===== config.mk =====
export PLATFORM = asap7
export DESIGN_NAME = mem_arbiter_flat
export DESIGN_NICKNAME = d
export VERILOG_FILES = /design/src/rtl/mem_arbiter_if.sv /design/src/rtl/mem_arbiter.sv /design/src/flat_wrapper.sv
export SDC_FILE = /design/constraint.sdc
export NUM_CORES = 1
export LEC_CHECK = 0
export ABC_AREA = 1
export CAP_MARGIN = 15
export CORE_UTILIZATION = 40
export CORNER = TC
export DETAILED_ROUTE_END_ITERATION = 10
export DONT_BUFFER_PORTS = 1
export PLACE_DENSITY_LB_ADDON = 0.2
export SKIP_LAST_GASP = 1
export SYNTH_ARGS = -nofsm -noshare
export SYNTH_HDL_FRONTEND = slang
export SYNTH_SLANG_ARGS = --single-unit

===== constraint.sdc =====
# times in ps, capacitances in fF
create_clock -name clk -period 270 [get_ports clk]
set_clock_uncertainty 5 [all_clocks]
set_input_delay 27 -clock clk [delete_from_list [all_inputs] [get_ports clk]]
set_output_delay 27 -clock clk [all_outputs]
set_load 2 [all_outputs]

===== src/rtl/mem_arbiter_if.sv =====
// Bundles the fetch, load/store and downstream memory request/response signals.
// The arbiter uses the slave modport; the requesters/memory side uses master.
interface mem_arbiter_if #(
  parameter int ADDR_W = 32,
  parameter int DATA_W = 32
);
  logic              if_req_valid;
  logic [ADDR_W-1:0] if_req_addr;
  logic              if_req_ready;
  logic              if_resp_valid;
  logic [DATA_W-1:0] if_resp_data;

  logic              ls_req_valid;
  logic [ADDR_W-1:0] ls_req_addr;
  logic              ls_req_wen;
  logic [DATA_W-1:0] ls_req_wdata;
  logic [7:0]        ls_req_wmask;
  logic              ls_req_ready;
  logic              ls_resp_valid;
  logic [DATA_W-1:0] ls_resp_data;

  logic              mem_req_valid;
  logic [ADDR_W-1:0] mem_req_addr;
  logic              mem_req_wen;
  logic [DATA_W-1:0] mem_req_wdata;
  logic [7:0]        mem_req_wmask;
  logic              mem_req_ready;
  logic              mem_resp_valid;
  logic [DATA_W-1:0] mem_resp_data;

  modport slave (
    input  if_req_valid, if_req_addr,
    output if_req_ready, if_resp_valid, if_resp_data,
    input  ls_req_valid, ls_req_addr, ls_req_wen, ls_req_wdata, ls_req_wmask,
    output ls_req_ready, ls_resp_valid, ls_resp_data,
    output mem_req_valid, mem_req_addr, mem_req_wen, mem_req_wdata, mem_req_wmask,
    input  mem_req_ready, mem_resp_valid, mem_resp_data
  );

  modport master (
    output if_req_valid, if_req_addr,
    input  if_req_ready, if_resp_valid, if_resp_data,
    output ls_req_valid, ls_req_addr, ls_req_wen, ls_req_wdata, ls_req_wmask,
    input  ls_req_ready, ls_resp_valid, ls_resp_data,
    input  mem_req_valid, mem_req_addr, mem_req_wen, mem_req_wdata, mem_req_wmask,
    output mem_req_ready, mem_resp_valid, mem_resp_data
  );
endinterface


===== src/rtl/mem_arbiter.sv =====
// Two-requester (fetch, load/store) round-robin arbiter onto a single memory port,
// one transaction outstanding at a time.
//
// state | meaning
// IDLE  | waiting for a request; grant and latch it combinationally this cycle
// ISSUE | presenting latched request downstream until mem_req_ready
// WAIT  | waiting for mem_resp_valid, then route response to owner
module mem_arbiter #(
  parameter int ADDR_W = 32,
  parameter int DATA_W = 32
) (
  input  logic          clk,
  input  logic          reset,
  mem_arbiter_if.slave  bus
);
  typedef enum logic [1:0] {IDLE, ISSUE, WAIT} state_t;

  localparam logic GRANT_IF = 1'b0;
  localparam logic GRANT_LS = 1'b1;

  state_t            state, state_nxt;
  logic              last_grant;
  logic              owner;
  logic [ADDR_W-1:0] addr_q;
  logic              wen_q;
  logic [DATA_W-1:0] wdata_q;
  logic [7:0]        wmask_q;

  logic              grant_ls;
  logic              accept;
  logic              if_ready, ls_ready, if_rv, ls_rv, mem_valid;
  logic [DATA_W-1:0] if_rd, ls_rd;

  // On a tie the requester that did not win last time is served.
  assign grant_ls = bus.ls_req_valid && (!bus.if_req_valid || last_grant == GRANT_IF);
  assign accept   = (state == IDLE) && (bus.if_req_valid || bus.ls_req_valid);

  always_comb begin
    state_nxt = state;
    if_ready  = 1'b0;
    ls_ready  = 1'b0;
    if_rv     = 1'b0;
    ls_rv     = 1'b0;
    if_rd     = '0;
    ls_rd     = '0;
    mem_valid = 1'b0;
    case (state)
      IDLE: begin
        if (accept) begin
          if (grant_ls) ls_ready = 1'b1;
          else          if_ready = 1'b1;
          state_nxt = ISSUE;
        end
      end
      ISSUE: begin
        mem_valid = 1'b1;
        if (bus.mem_req_ready) state_nxt = WAIT;
      end
      WAIT: begin
        if (bus.mem_resp_valid) begin
          if (owner == GRANT_LS) begin
            ls_rv = 1'b1;
            ls_rd = wen_q ? '0 : bus.mem_resp_data;
          end else begin
            if_rv = 1'b1;
            if_rd = bus.mem_resp_data;
          end
          state_nxt = IDLE;
        end
      end
      default: state_nxt = IDLE;
    endcase
    // Everything is held quiet during the reset cycle, whatever the state register holds.
    if (reset) begin
      if_ready  = 1'b0;
      ls_ready  = 1'b0;
      if_rv     = 1'b0;
      ls_rv     = 1'b0;
      if_rd     = '0;
      ls_rd     = '0;
      mem_valid = 1'b0;
    end
  end

  assign bus.if_req_ready  = if_ready;
  assign bus.ls_req_ready  = ls_ready;
  assign bus.if_resp_valid = if_rv;
  assign bus.if_resp_data  = if_rd;
  assign bus.ls_resp_valid = ls_rv;
  assign bus.ls_resp_data  = ls_rd;
  assign bus.mem_req_valid = mem_valid;
  assign bus.mem_req_addr  = reset ? '0 : addr_q;
  assign bus.mem_req_wen   = reset ? 1'b0 : wen_q;
  assign bus.mem_req_wdata = reset ? '0 : wdata_q;
  assign bus.mem_req_wmask = reset ? 8'h00 : wmask_q;

  always_ff @(posedge clk) begin
    if (reset) begin
      state      <= IDLE;
      last_grant <= GRANT_LS;
      owner      <= GRANT_IF;
      addr_q     <= '0;
      wen_q      <= 1'b0;
      wdata_q    <= '0;
      wmask_q    <= 8'h00;
    end else begin
      state <= state_nxt;
      if (accept) begin
        owner <= grant_ls;
        if (grant_ls) begin
          addr_q  <= bus.ls_req_addr;
          wen_q   <= bus.ls_req_wen;
          wdata_q <= bus.ls_req_wdata;
          wmask_q <= bus.ls_req_wmask;
        end else begin
          addr_q  <= bus.if_req_addr;
          wen_q   <= 1'b0;
          wdata_q <= '0;
          wmask_q <= 8'h00;
        end
      end
      if (state == WAIT && bus.mem_resp_valid) last_grant <= owner;
    end
  end
endmodule


===== src/flat_wrapper.sv =====
// flat-port wrapper written by rule: the top's interface ports become plain ports
module mem_arbiter_flat 
#(
  parameter int ADDR_W = 32,
  parameter int DATA_W = 32
)
  (clk, reset, bus_if_req_valid, bus_if_req_addr, bus_if_req_ready, bus_if_resp_valid, bus_if_resp_data, bus_ls_req_valid, bus_ls_req_addr, bus_ls_req_wen, bus_ls_req_wdata, bus_ls_req_wmask, bus_ls_req_ready, bus_ls_resp_valid, bus_ls_resp_data, bus_mem_req_valid, bus_mem_req_addr, bus_mem_req_wen, bus_mem_req_wdata, bus_mem_req_wmask, bus_mem_req_ready, bus_mem_resp_valid, bus_mem_resp_data);
  mem_arbiter_if #(.ADDR_W(ADDR_W), .DATA_W(DATA_W)) bus_i ();
  input  logic clk;
  input  logic reset;
  input wire logic [$bits(bus_i.if_req_valid)-1:0] bus_if_req_valid;
  input wire logic [$bits(bus_i.if_req_addr)-1:0] bus_if_req_addr;
  output wire logic [$bits(bus_i.if_req_ready)-1:0] bus_if_req_ready;
  output wire logic [$bits(bus_i.if_resp_valid)-1:0] bus_if_resp_valid;
  output wire logic [$bits(bus_i.if_resp_data)-1:0] bus_if_resp_data;
  input wire logic [$bits(bus_i.ls_req_valid)-1:0] bus_ls_req_valid;
  input wire logic [$bits(bus_i.ls_req_addr)-1:0] bus_ls_req_addr;
  input wire logic [$bits(bus_i.ls_req_wen)-1:0] bus_ls_req_wen;
  input wire logic [$bits(bus_i.ls_req_wdata)-1:0] bus_ls_req_wdata;
  input wire logic [$bits(bus_i.ls_req_wmask)-1:0] bus_ls_req_wmask;
  output wire logic [$bits(bus_i.ls_req_ready)-1:0] bus_ls_req_ready;
  output wire logic [$bits(bus_i.ls_resp_valid)-1:0] bus_ls_resp_valid;
  output wire logic [$bits(bus_i.ls_resp_data)-1:0] bus_ls_resp_data;
  output wire logic [$bits(bus_i.mem_req_valid)-1:0] bus_mem_req_valid;
  output wire logic [$bits(bus_i.mem_req_addr)-1:0] bus_mem_req_addr;
  output wire logic [$bits(bus_i.mem_req_wen)-1:0] bus_mem_req_wen;
  output wire logic [$bits(bus_i.mem_req_wdata)-1:0] bus_mem_req_wdata;
  output wire logic [$bits(bus_i.mem_req_wmask)-1:0] bus_mem_req_wmask;
  input wire logic [$bits(bus_i.mem_req_ready)-1:0] bus_mem_req_ready;
  input wire logic [$bits(bus_i.mem_resp_valid)-1:0] bus_mem_resp_valid;
  input wire logic [$bits(bus_i.mem_resp_data)-1:0] bus_mem_resp_data;
  assign bus_i.if_req_valid = bus_if_req_valid;
  assign bus_i.if_req_addr = bus_if_req_addr;
  assign bus_if_req_ready = bus_i.if_req_ready;
  assign bus_if_resp_valid = bus_i.if_resp_valid;
  assign bus_if_resp_data = bus_i.if_resp_data;
  assign bus_i.ls_req_valid = bus_ls_req_valid;
  assign bus_i.ls_req_addr = bus_ls_req_addr;
  assign bus_i.ls_req_wen = bus_ls_req_wen;
  assign bus_i.ls_req_wdata = bus_ls_req_wdata;
  assign bus_i.ls_req_wmask = bus_ls_req_wmask;
  assign bus_ls_req_ready = bus_i.ls_req_ready;
  assign bus_ls_resp_valid = bus_i.ls_resp_valid;
  assign bus_ls_resp_data = bus_i.ls_resp_data;
  assign bus_mem_req_valid = bus_i.mem_req_valid;
  assign bus_mem_req_addr = bus_i.mem_req_addr;
  assign bus_mem_req_wen = bus_i.mem_req_wen;
  assign bus_mem_req_wdata = bus_i.mem_req_wdata;
  assign bus_mem_req_wmask = bus_i.mem_req_wmask;
  assign bus_i.mem_req_ready = bus_mem_req_ready;
  assign bus_i.mem_resp_valid = bus_mem_resp_valid;
  assign bus_i.mem_resp_data = bus_mem_resp_data;
  mem_arbiter #(.ADDR_W(ADDR_W), .DATA_W(DATA_W)) u_core (.clk(clk), .reset(reset), .bus(bus_i));
endmodule

==> impl_metrics.env, run 1 <==
export IMPL_syn2layout_area_growth_pct=32.0
export IMPL_route_vias_total=6265
export IMPL_dr_wl_m4_um=253
export IMPL_synth_cells=653
export IMPL_rows=49
export IMPL_r2r_end="u_core.wdata_q[15]$_SDFFE_PP0P_"
export IMPL_die_height_um=15.5
export IMPL_synth_top_area_share_pct=30.8
export IMPL_path_clk_slew_ps=24
export IMPL_gp_congestion=0.576
export IMPL_slew_limit_headroom_pct=49.1
export IMPL_cellPowerDensity_nw_per_um2=8440
export IMPL_yosys_register_bits=77
export IMPL_die_area_um2=241
export IMPL_regArea_um2=22.5
export IMPL_grt_pass1_wl_um=2810
export IMPL_cts_tree="built"
export IMPL_wl_m2_um=652
export IMPL_wirelength_um=1970
export IMPL_violations="negative setup slack"
export IMPL_fillers=907
export IMPL_yosys_warnings=1
export IMPL_max_cap_viol_count=0
export IMPL_die_x_um=15.5
export IMPL_holdWs_ps=3.21
export IMPL_setup_ws_ps=-27.9
export IMPL_endpoint_kind="output pin"
export IMPL_min_period_over_period_pct=110
export IMPL_holdCritStartpoint="bus_ls_req_addr[28]"
export IMPL_fin_nets=1055
export IMPL_ys_seq_area_share_pct=30.8
export IMPL_cts_root_buf="BUFx4"
export IMPL_dp_hpwl_um=1290
export IMPL_cp_arrival_ps=266
export IMPL_cts_sinks=77
export IMPL_syn_area_per_cell_um2=0.112
export IMPL_initial_core_util_pct=41.0
export IMPL_tns_ps=-1626
export IMPL_reg2reg_depth=7
export IMPL_p_leak_uw=0.0885
export IMPL_coreArea_um2=178
export IMPL_worst_pin_slew_ps=163
export IMPL_drc=0
export IMPL_status="finished, violations left"
export IMPL_grt_max_degree=94
export IMPL_min_path_type="input pin to flop"
export IMPL_yosys_area_top_type="DFFHQNx1"
export IMPL_final_area_um2=96.4
export IMPL_drtIter0Drc=62
export IMPL_min_to="u_core.addr_q[28]$_SDFFE_PP0P_"
export IMPL_io_buffers=0
export IMPL_r2r_start="u_core.state[1]$_SDFFE_PP0P_"
export IMPL_cp_required_ps=238
export IMPL_r2r_slack_ps=-5
export IMPL_clock_path_buffers=2
export IMPL_hold_viol=0
export IMPL_multiInputGateArea_um2=42.6
export IMPL_holdPathStages=4
export IMPL_ios=285
export IMPL_path_class="flop to output pin"
export IMPL_pre_cts_ws_ps=22.1
export IMPL_diodes=0
export IMPL_synthesis_area_um2=73.0
export IMPL_grtUsageTotal_pct=9.06
export IMPL_rsz0062_at_grt="true"
export IMPL_cp_max_fo=8
export IMPL_dpl_cell_area_um2=74.4
export IMPL_ir_drop_v=0.00271
export IMPL_grt_pass1_vias=5694
export IMPL_cts_buffers=9
export IMPL_crit_start="u_core.state[0]$_SDFFE_PP0P_"
export IMPL_htree_num_levels=3
export IMPL_startpoint_type="flop"
export IMPL_finalCriticalPeriod_ps=298
export IMPL_synth_area_top_cells="DFFHQNx1, NOR2x1, NAND2x1, OAI21x1, AOI21x1"
export IMPL_final_common_cell="BUFx2"
export IMPL_first_pass_iters=4
export IMPL_routed_top_layer="M5"
export IMPL_setup_violations_final=75
export IMPL_drv_slew=0
export IMPL_viasPerCell=6.18
export IMPL_overflow=0
export IMPL_ant_nets=0
export IMPL_insertion_delay_ps=62
export IMPL_final_layout_size_suffix_gt1_share_pct=42.9
export IMPL_synthDistinctLibCells=19
export IMPL_final_cell_mix="BUFx2, NOR2x1, INVx1"
export IMPL_final_util_pct=54.2
export IMPL_wl_m3_um=892
export IMPL_wire_per_inst_um=1.94
export IMPL_synth_fp_nets=796
export IMPL_max_freq_mhz=3360
## what timing repair did
action / in CTS / in global routing
setup endpoints to repair: 68 / 100
gates cloned: 3 / 1
endpoints found under the hold margin: 77 / 35
resized for setup: 13 / 5
setup buffers: 5 / 1
hold buffers: 151 / 113
pin swaps: 4 / 3
## Yosys cell counts
cell type	number
DFFHQNx1	77
OR3x1	3
NOR2x1	123
AOI21x1	50
OR2x2	33
NOR3x1	3
NAND2x1	90
AND3x1	2
INVx1	102
BUFx3	1
AO22x1	1
BUFx6f	6
OAI21x1	59
AND2x2	48
NAND3x1	16
AOI211x1	1
NAND2x2	1
BUFx2	36
NOR2x2	1
## registers in the layout, summed over array words and instances (netlist names)
signal / flops
u_core.addr_q: 32
u_core.wmask_q: 8
u_core.owner: 1
u_core.last_grant: 1
u_core.wen_q: 1
u_core.state: 2
u_core.wdata_q: 32
## worst max-delay path, cell delays in order (launching register included)
cell,delay [ps]
DFFHQNx1,66
INVx1,18
OR3x1,39
NOR2x2,24
BUFx6f,27
AND2x2,26
## per-layer routing
metal	vias up	track usage (%)
M7	-	0
M6	0	0
M5	0	4.93
M4	184	5.47
M3	485	16.5
M2	3125	17.9
M1	2471	-
## per-stage QoR
| stage | cells | total power [uW] |
|---|---|---|
| finish | 1014 | 813 |
| global route | 1014 | 840 |
| CTS | 899 | 780 |
| detailed placement | 725 | 553 |
| global placement | 725 | 551 |
| floorplan | 653 | 550 |
## cell families (layout without fill, tap and decap cells)
family / count (synthesis) / in the layout / share of synthesized area, %
simple gates: 320 / 320 / 40.4
compound gates: 111 / 111 / 17.8
flops: 77 / 77 / 30.8
buf+inv: 145 / 408 / 11.0
## worst max path at each step
stage                                            to  slack (ps)
floorplan                 u_core.wen_q$_SDFFE_PP0P_          21
global placement    u_core.wdata_q[11]$_SDFFE_PP0P_          27
detailed placement  u_core.wdata_q[15]$_SDFFE_PP0P_          22
CTS                            bus_ls_resp_data[17]         -31
global route                   bus_if_resp_data[10]         -44
finish                         bus_if_resp_data[13]         -28
## report_power, final
group / internal [uW] / switching, uW / leakage, uW
logic: 108 / 131 / 0.0698
clock network: 76.4 / 119 / 0.00159
registers: 369 / 10.3 / 0.0172
total: 553 / 260 / 0.0885
## layout make-up
class                      count  share of cell area (%)
multi-input combinational    431                    44.2
timing repair buffer         291                    23.4
sequential                    77                    23.3
inverter                     102                    4.66
tap                           98                    2.96
clock buffer                  11                    1.15
clock inverter                 4                   0.303
Note: power is estimated with default switching activity, not from simulation.
==> run 2, diff against run 1 <==
--- a/config.mk
+++ b/config.mk
@@ -5,7 +5,6 @@
 export SDC_FILE = /design/constraint.sdc
 export NUM_CORES = 1
 export LEC_CHECK = 0
-export ABC_AREA = 1
 export CAP_MARGIN = 15
 export CORE_UTILIZATION = 40
 export CORNER = TC
==> run 2 against run 1 <==
  * Highest routed layer unchanged
  * Flip-flop and latch count unchanged
  * Synthesized area shrank 29%
  * The flow finishes with violations (negative hold slack, negative setup slack)
  * Sequential share of layout area is 6.2 points higher
  * Global-route usage grew 1.1 points
  * Final cell count fell by 31%
  * Design area is 21% lower
  * Core utilization increased by 6.5 points
  * Sequential power rose by 1%
  * Routed wire length fell by 7.7%
  * Worst setup slack gained 1.6 ps
==> impl_metrics.env, run 2 <==
export IMPL_rsz0062_at_grt="true"
export IMPL_wirelength_um=1810
export IMPL_fillers=518
export IMPL_setup_violations_final=66
export IMPL_route_vias_total=5124
export IMPL_ant_nets=0
export IMPL_clock_path_buffers=2
export IMPL_synth_ff_type="DFFHQNx1"
export IMPL_diodes=0
export IMPL_crit_family="simple AND/OR/NAND/NOR gates"
export IMPL_final_util_pct=60.7
export IMPL_yosys_warnings=1
export IMPL_final_cell_mix="BUFx2, DFFHQNx1, NOR2x1"
export IMPL_synth_top_area_share_pct=43.2
export IMPL_holdWs_ps=-20.7
export IMPL_fin_nets=757
export IMPL_htree_num_levels=3
export IMPL_synth_fp_nets=530
export IMPL_first_pass_iters=4
export IMPL_grt_pass1_wl_um=2270
export IMPL_dr_wl_m4_um=311
export IMPL_ios=285
export IMPL_drc=0
export IMPL_path_clk_slew_ps=26
export IMPL_die_height_um=13.4
export IMPL_endpoint_kind="output pin"
export IMPL_rows=41
export IMPL_hold_viol=36
export IMPL_grt_max_degree=76
export IMPL_path_class="flop to output pin"
export IMPL_wl_m3_um=799
export IMPL_fin_cells=700
export IMPL_netlist_top_cells_count="DFFHQNx1, NOR2x1, AO32x1, AND2x2, AO21x1"
export IMPL_dpl_cell_area_um2=51.9
export IMPL_p_leak_uw=0.0762
export IMPL_cts_root_buf="BUFx4"
export IMPL_violations="negative hold slack, negative setup slack"
export IMPL_yosys_area_top_type="DFFHQNx1"
export IMPL_wire_per_inst_um=2.59
export IMPL_initial_core_util_pct=41.4
export IMPL_dp_hpwl_um=1010
export IMPL_synthesis_area_um2=52.0
export IMPL_synth_most_common_cell="DFFHQNx1"
export IMPL_drv_slew=0
export IMPL_finalCriticalPeriod_ps=296
export IMPL_synth_cells=387
export IMPL_cts_buffers=9
export IMPL_pre_cts_ws_ps=19.6
export IMPL_die_area_um2=180
export IMPL_grtUsageTotal_pct=10.1
export IMPL_status="finished, violations left"
export IMPL_cp_max_fo=8
export IMPL_syn2layout_area_growth_pct=46.5
export IMPL_synth_area_top_cells="DFFHQNx1, AO32x1, NOR2x1, AND2x2, AO21x1"
export IMPL_cp_arrival_ps=264
export IMPL_final_area_um2=76.2
export IMPL_min_path_type="input pin to flop"
export IMPL_top_regs="u_core.addr_q: 32 flops, u_core.wdata_q: 32 flops, u_core.wmask_q: 8 flops"
export IMPL_wl_m2_um=530
export IMPL_grt_pass1_vias=4208
export IMPL_ys_seq_area_share_pct=43.2
export IMPL_cts_tree="built"
export IMPL_yosys_register_bits=77
export IMPL_worst_pin_slew_ps=197
export IMPL_drtIter0Drc=156
export IMPL_cellPowerDensity_nw_per_um2=10600
export IMPL_crit_chain="INVx1 > AND3x4 > AND3x4 > BUFx6f > AND2x2"
export IMPL_slew_limit_headroom_pct=38.5
export IMPL_ir_drop_v=0.00441
export IMPL_crit_buf_inv=2
export IMPL_cp_required_ps=238
export IMPL_io_buffers=0
export IMPL_r2r_slack_ps=3
export IMPL_synth_async_sr_flop_share_pct=0
export IMPL_cts_sinks=77
export IMPL_synthDistinctLibCells=19
export IMPL_setup_ws_ps=-26.3
export IMPL_min_period_over_period_pct=110
export IMPL_max_freq_mhz=3380
export IMPL_final_common_cell="BUFx2"
export IMPL_die_x_um=13.4
export IMPL_slowest_delay_ps=61
export IMPL_crit_path_frequent_cell="AND3x4"
export IMPL_syn_area_per_cell_um2=0.134
export IMPL_cpMaxStageDelayCell="DFFHQNx1"
export IMPL_insertion_delay_ps=63
export IMPL_overflow=0
export IMPL_startpoint_type="flop"
export IMPL_final_layout_size_suffix_gt1_share_pct=57.3
export IMPL_viasPerCell=7.32
export IMPL_gp_congestion=0.569
export IMPL_dp_cells=439
export IMPL_tns_ps=-1465
export IMPL_coreArea_um2=126
export IMPL_max_cap_viol_count=0
==> run 2: final timing paths <==
kind,from,endpoint,cells past startpoint
setup / recovery,u_core.state[1]$_SDFFE_PP0P_,bus_ls_resp_data[26],5
hold / removal,bus_if_req_addr[31],u_core.addr_q[31]$_SDFFE_PP0P_,2
setup reg to reg,u_core.state[1]$_SDFFE_PP0P_,u_core.addr_q[27]$_SDFFE_PP0P_,8
hold reg to reg,u_core.last_grant$_SDFFE_PP1P_,u_core.last_grant$_SDFFE_PP1P_,3
==> run 2: report_power, final <==
group          internal [uW]  switching [uW]  leakage, uW
clock                    125             119      0.00246
sequential               372            11.4       0.0172
combinational           97.9            81.0       0.0565
total                    595             211       0.0762
==> run 2: layout make-up <==
| type | count | area, um^2 | share of cell area, % |
|---|---|---|---|
| sequential | 77 | 22.5 | 29.5 |
| clock inverter | 2 | 0.146 | 0.191 |
| multi-input combinational | 263 | 28.7 | 37.6 |
| tap | 82 | 2.39 | 3.14 |
| clock buffer | 13 | 1.75 | 2.30 |
| inverter | 7 | 0.321 | 0.421 |
| timing repair buffer | 256 | 20.4 | 26.8 |
==> run 2: worst reg2reg max path, stage delays in order, from the launching register on <==
cell      delay, ps
DFFHQNx1         62
BUFx3            24
AND2x4           20
BUFx3            18
OAI21x1          23
BUFx10           34
AO222x2          43
BUFx2            20
AND2x2           18
==> run 2: layer usage <==
| metal | up-vias | track usage (%) | share of wire (%) |
|---|---|---|---|
| M7 | - | 0 | 0 |
| M6 | 0 | 0 | 0 |
| M5 | 0 | 6.71 | 9.4 |
| M4 | 192 | 7.47 | 17 |
| M3 | 616 | 16.8 | 44 |
| M2 | 2481 | 19.9 | 29 |
| M1 | 1835 | - | - |
==> run 2: through the flow <==
| stage | hold WS, ps | power [uW] |
|---|---|---|
| after floorplan | 30.2 | 499 |
| after global placement | 30.4 | 494 |
| after detailed placement | 30.5 | 495 |
| after CTS | -25.1 | 763 |
| after global routing | -24.9 | 825 |
| final | -20.7 | 806 |
==> run 2: timing repair <==
| action | in CTS | in global routing |
|---|---|---|
| hold buffers | 103 | 118 |
| pin swaps | 31 | 7 |
| setup buffers | 11 | 4 |
| resized for setup | 67 | 14 |
| endpoints found under the setup margin | 67 | 77 |
| cloned | 8 | 3 |
| endpoints found under the hold margin | 76 | 73 |
==> run 2: logic make-up (layout without fill, tap and decap cells) <==
kind of cell	after synthesis	after routing	synth area share, %
and+or+nand+nor	156	157	26.5
buffers and inverters	48	278	7.74
DFF	77	77	43.2
AOI/OAI and AO/OA	106	106	22.6
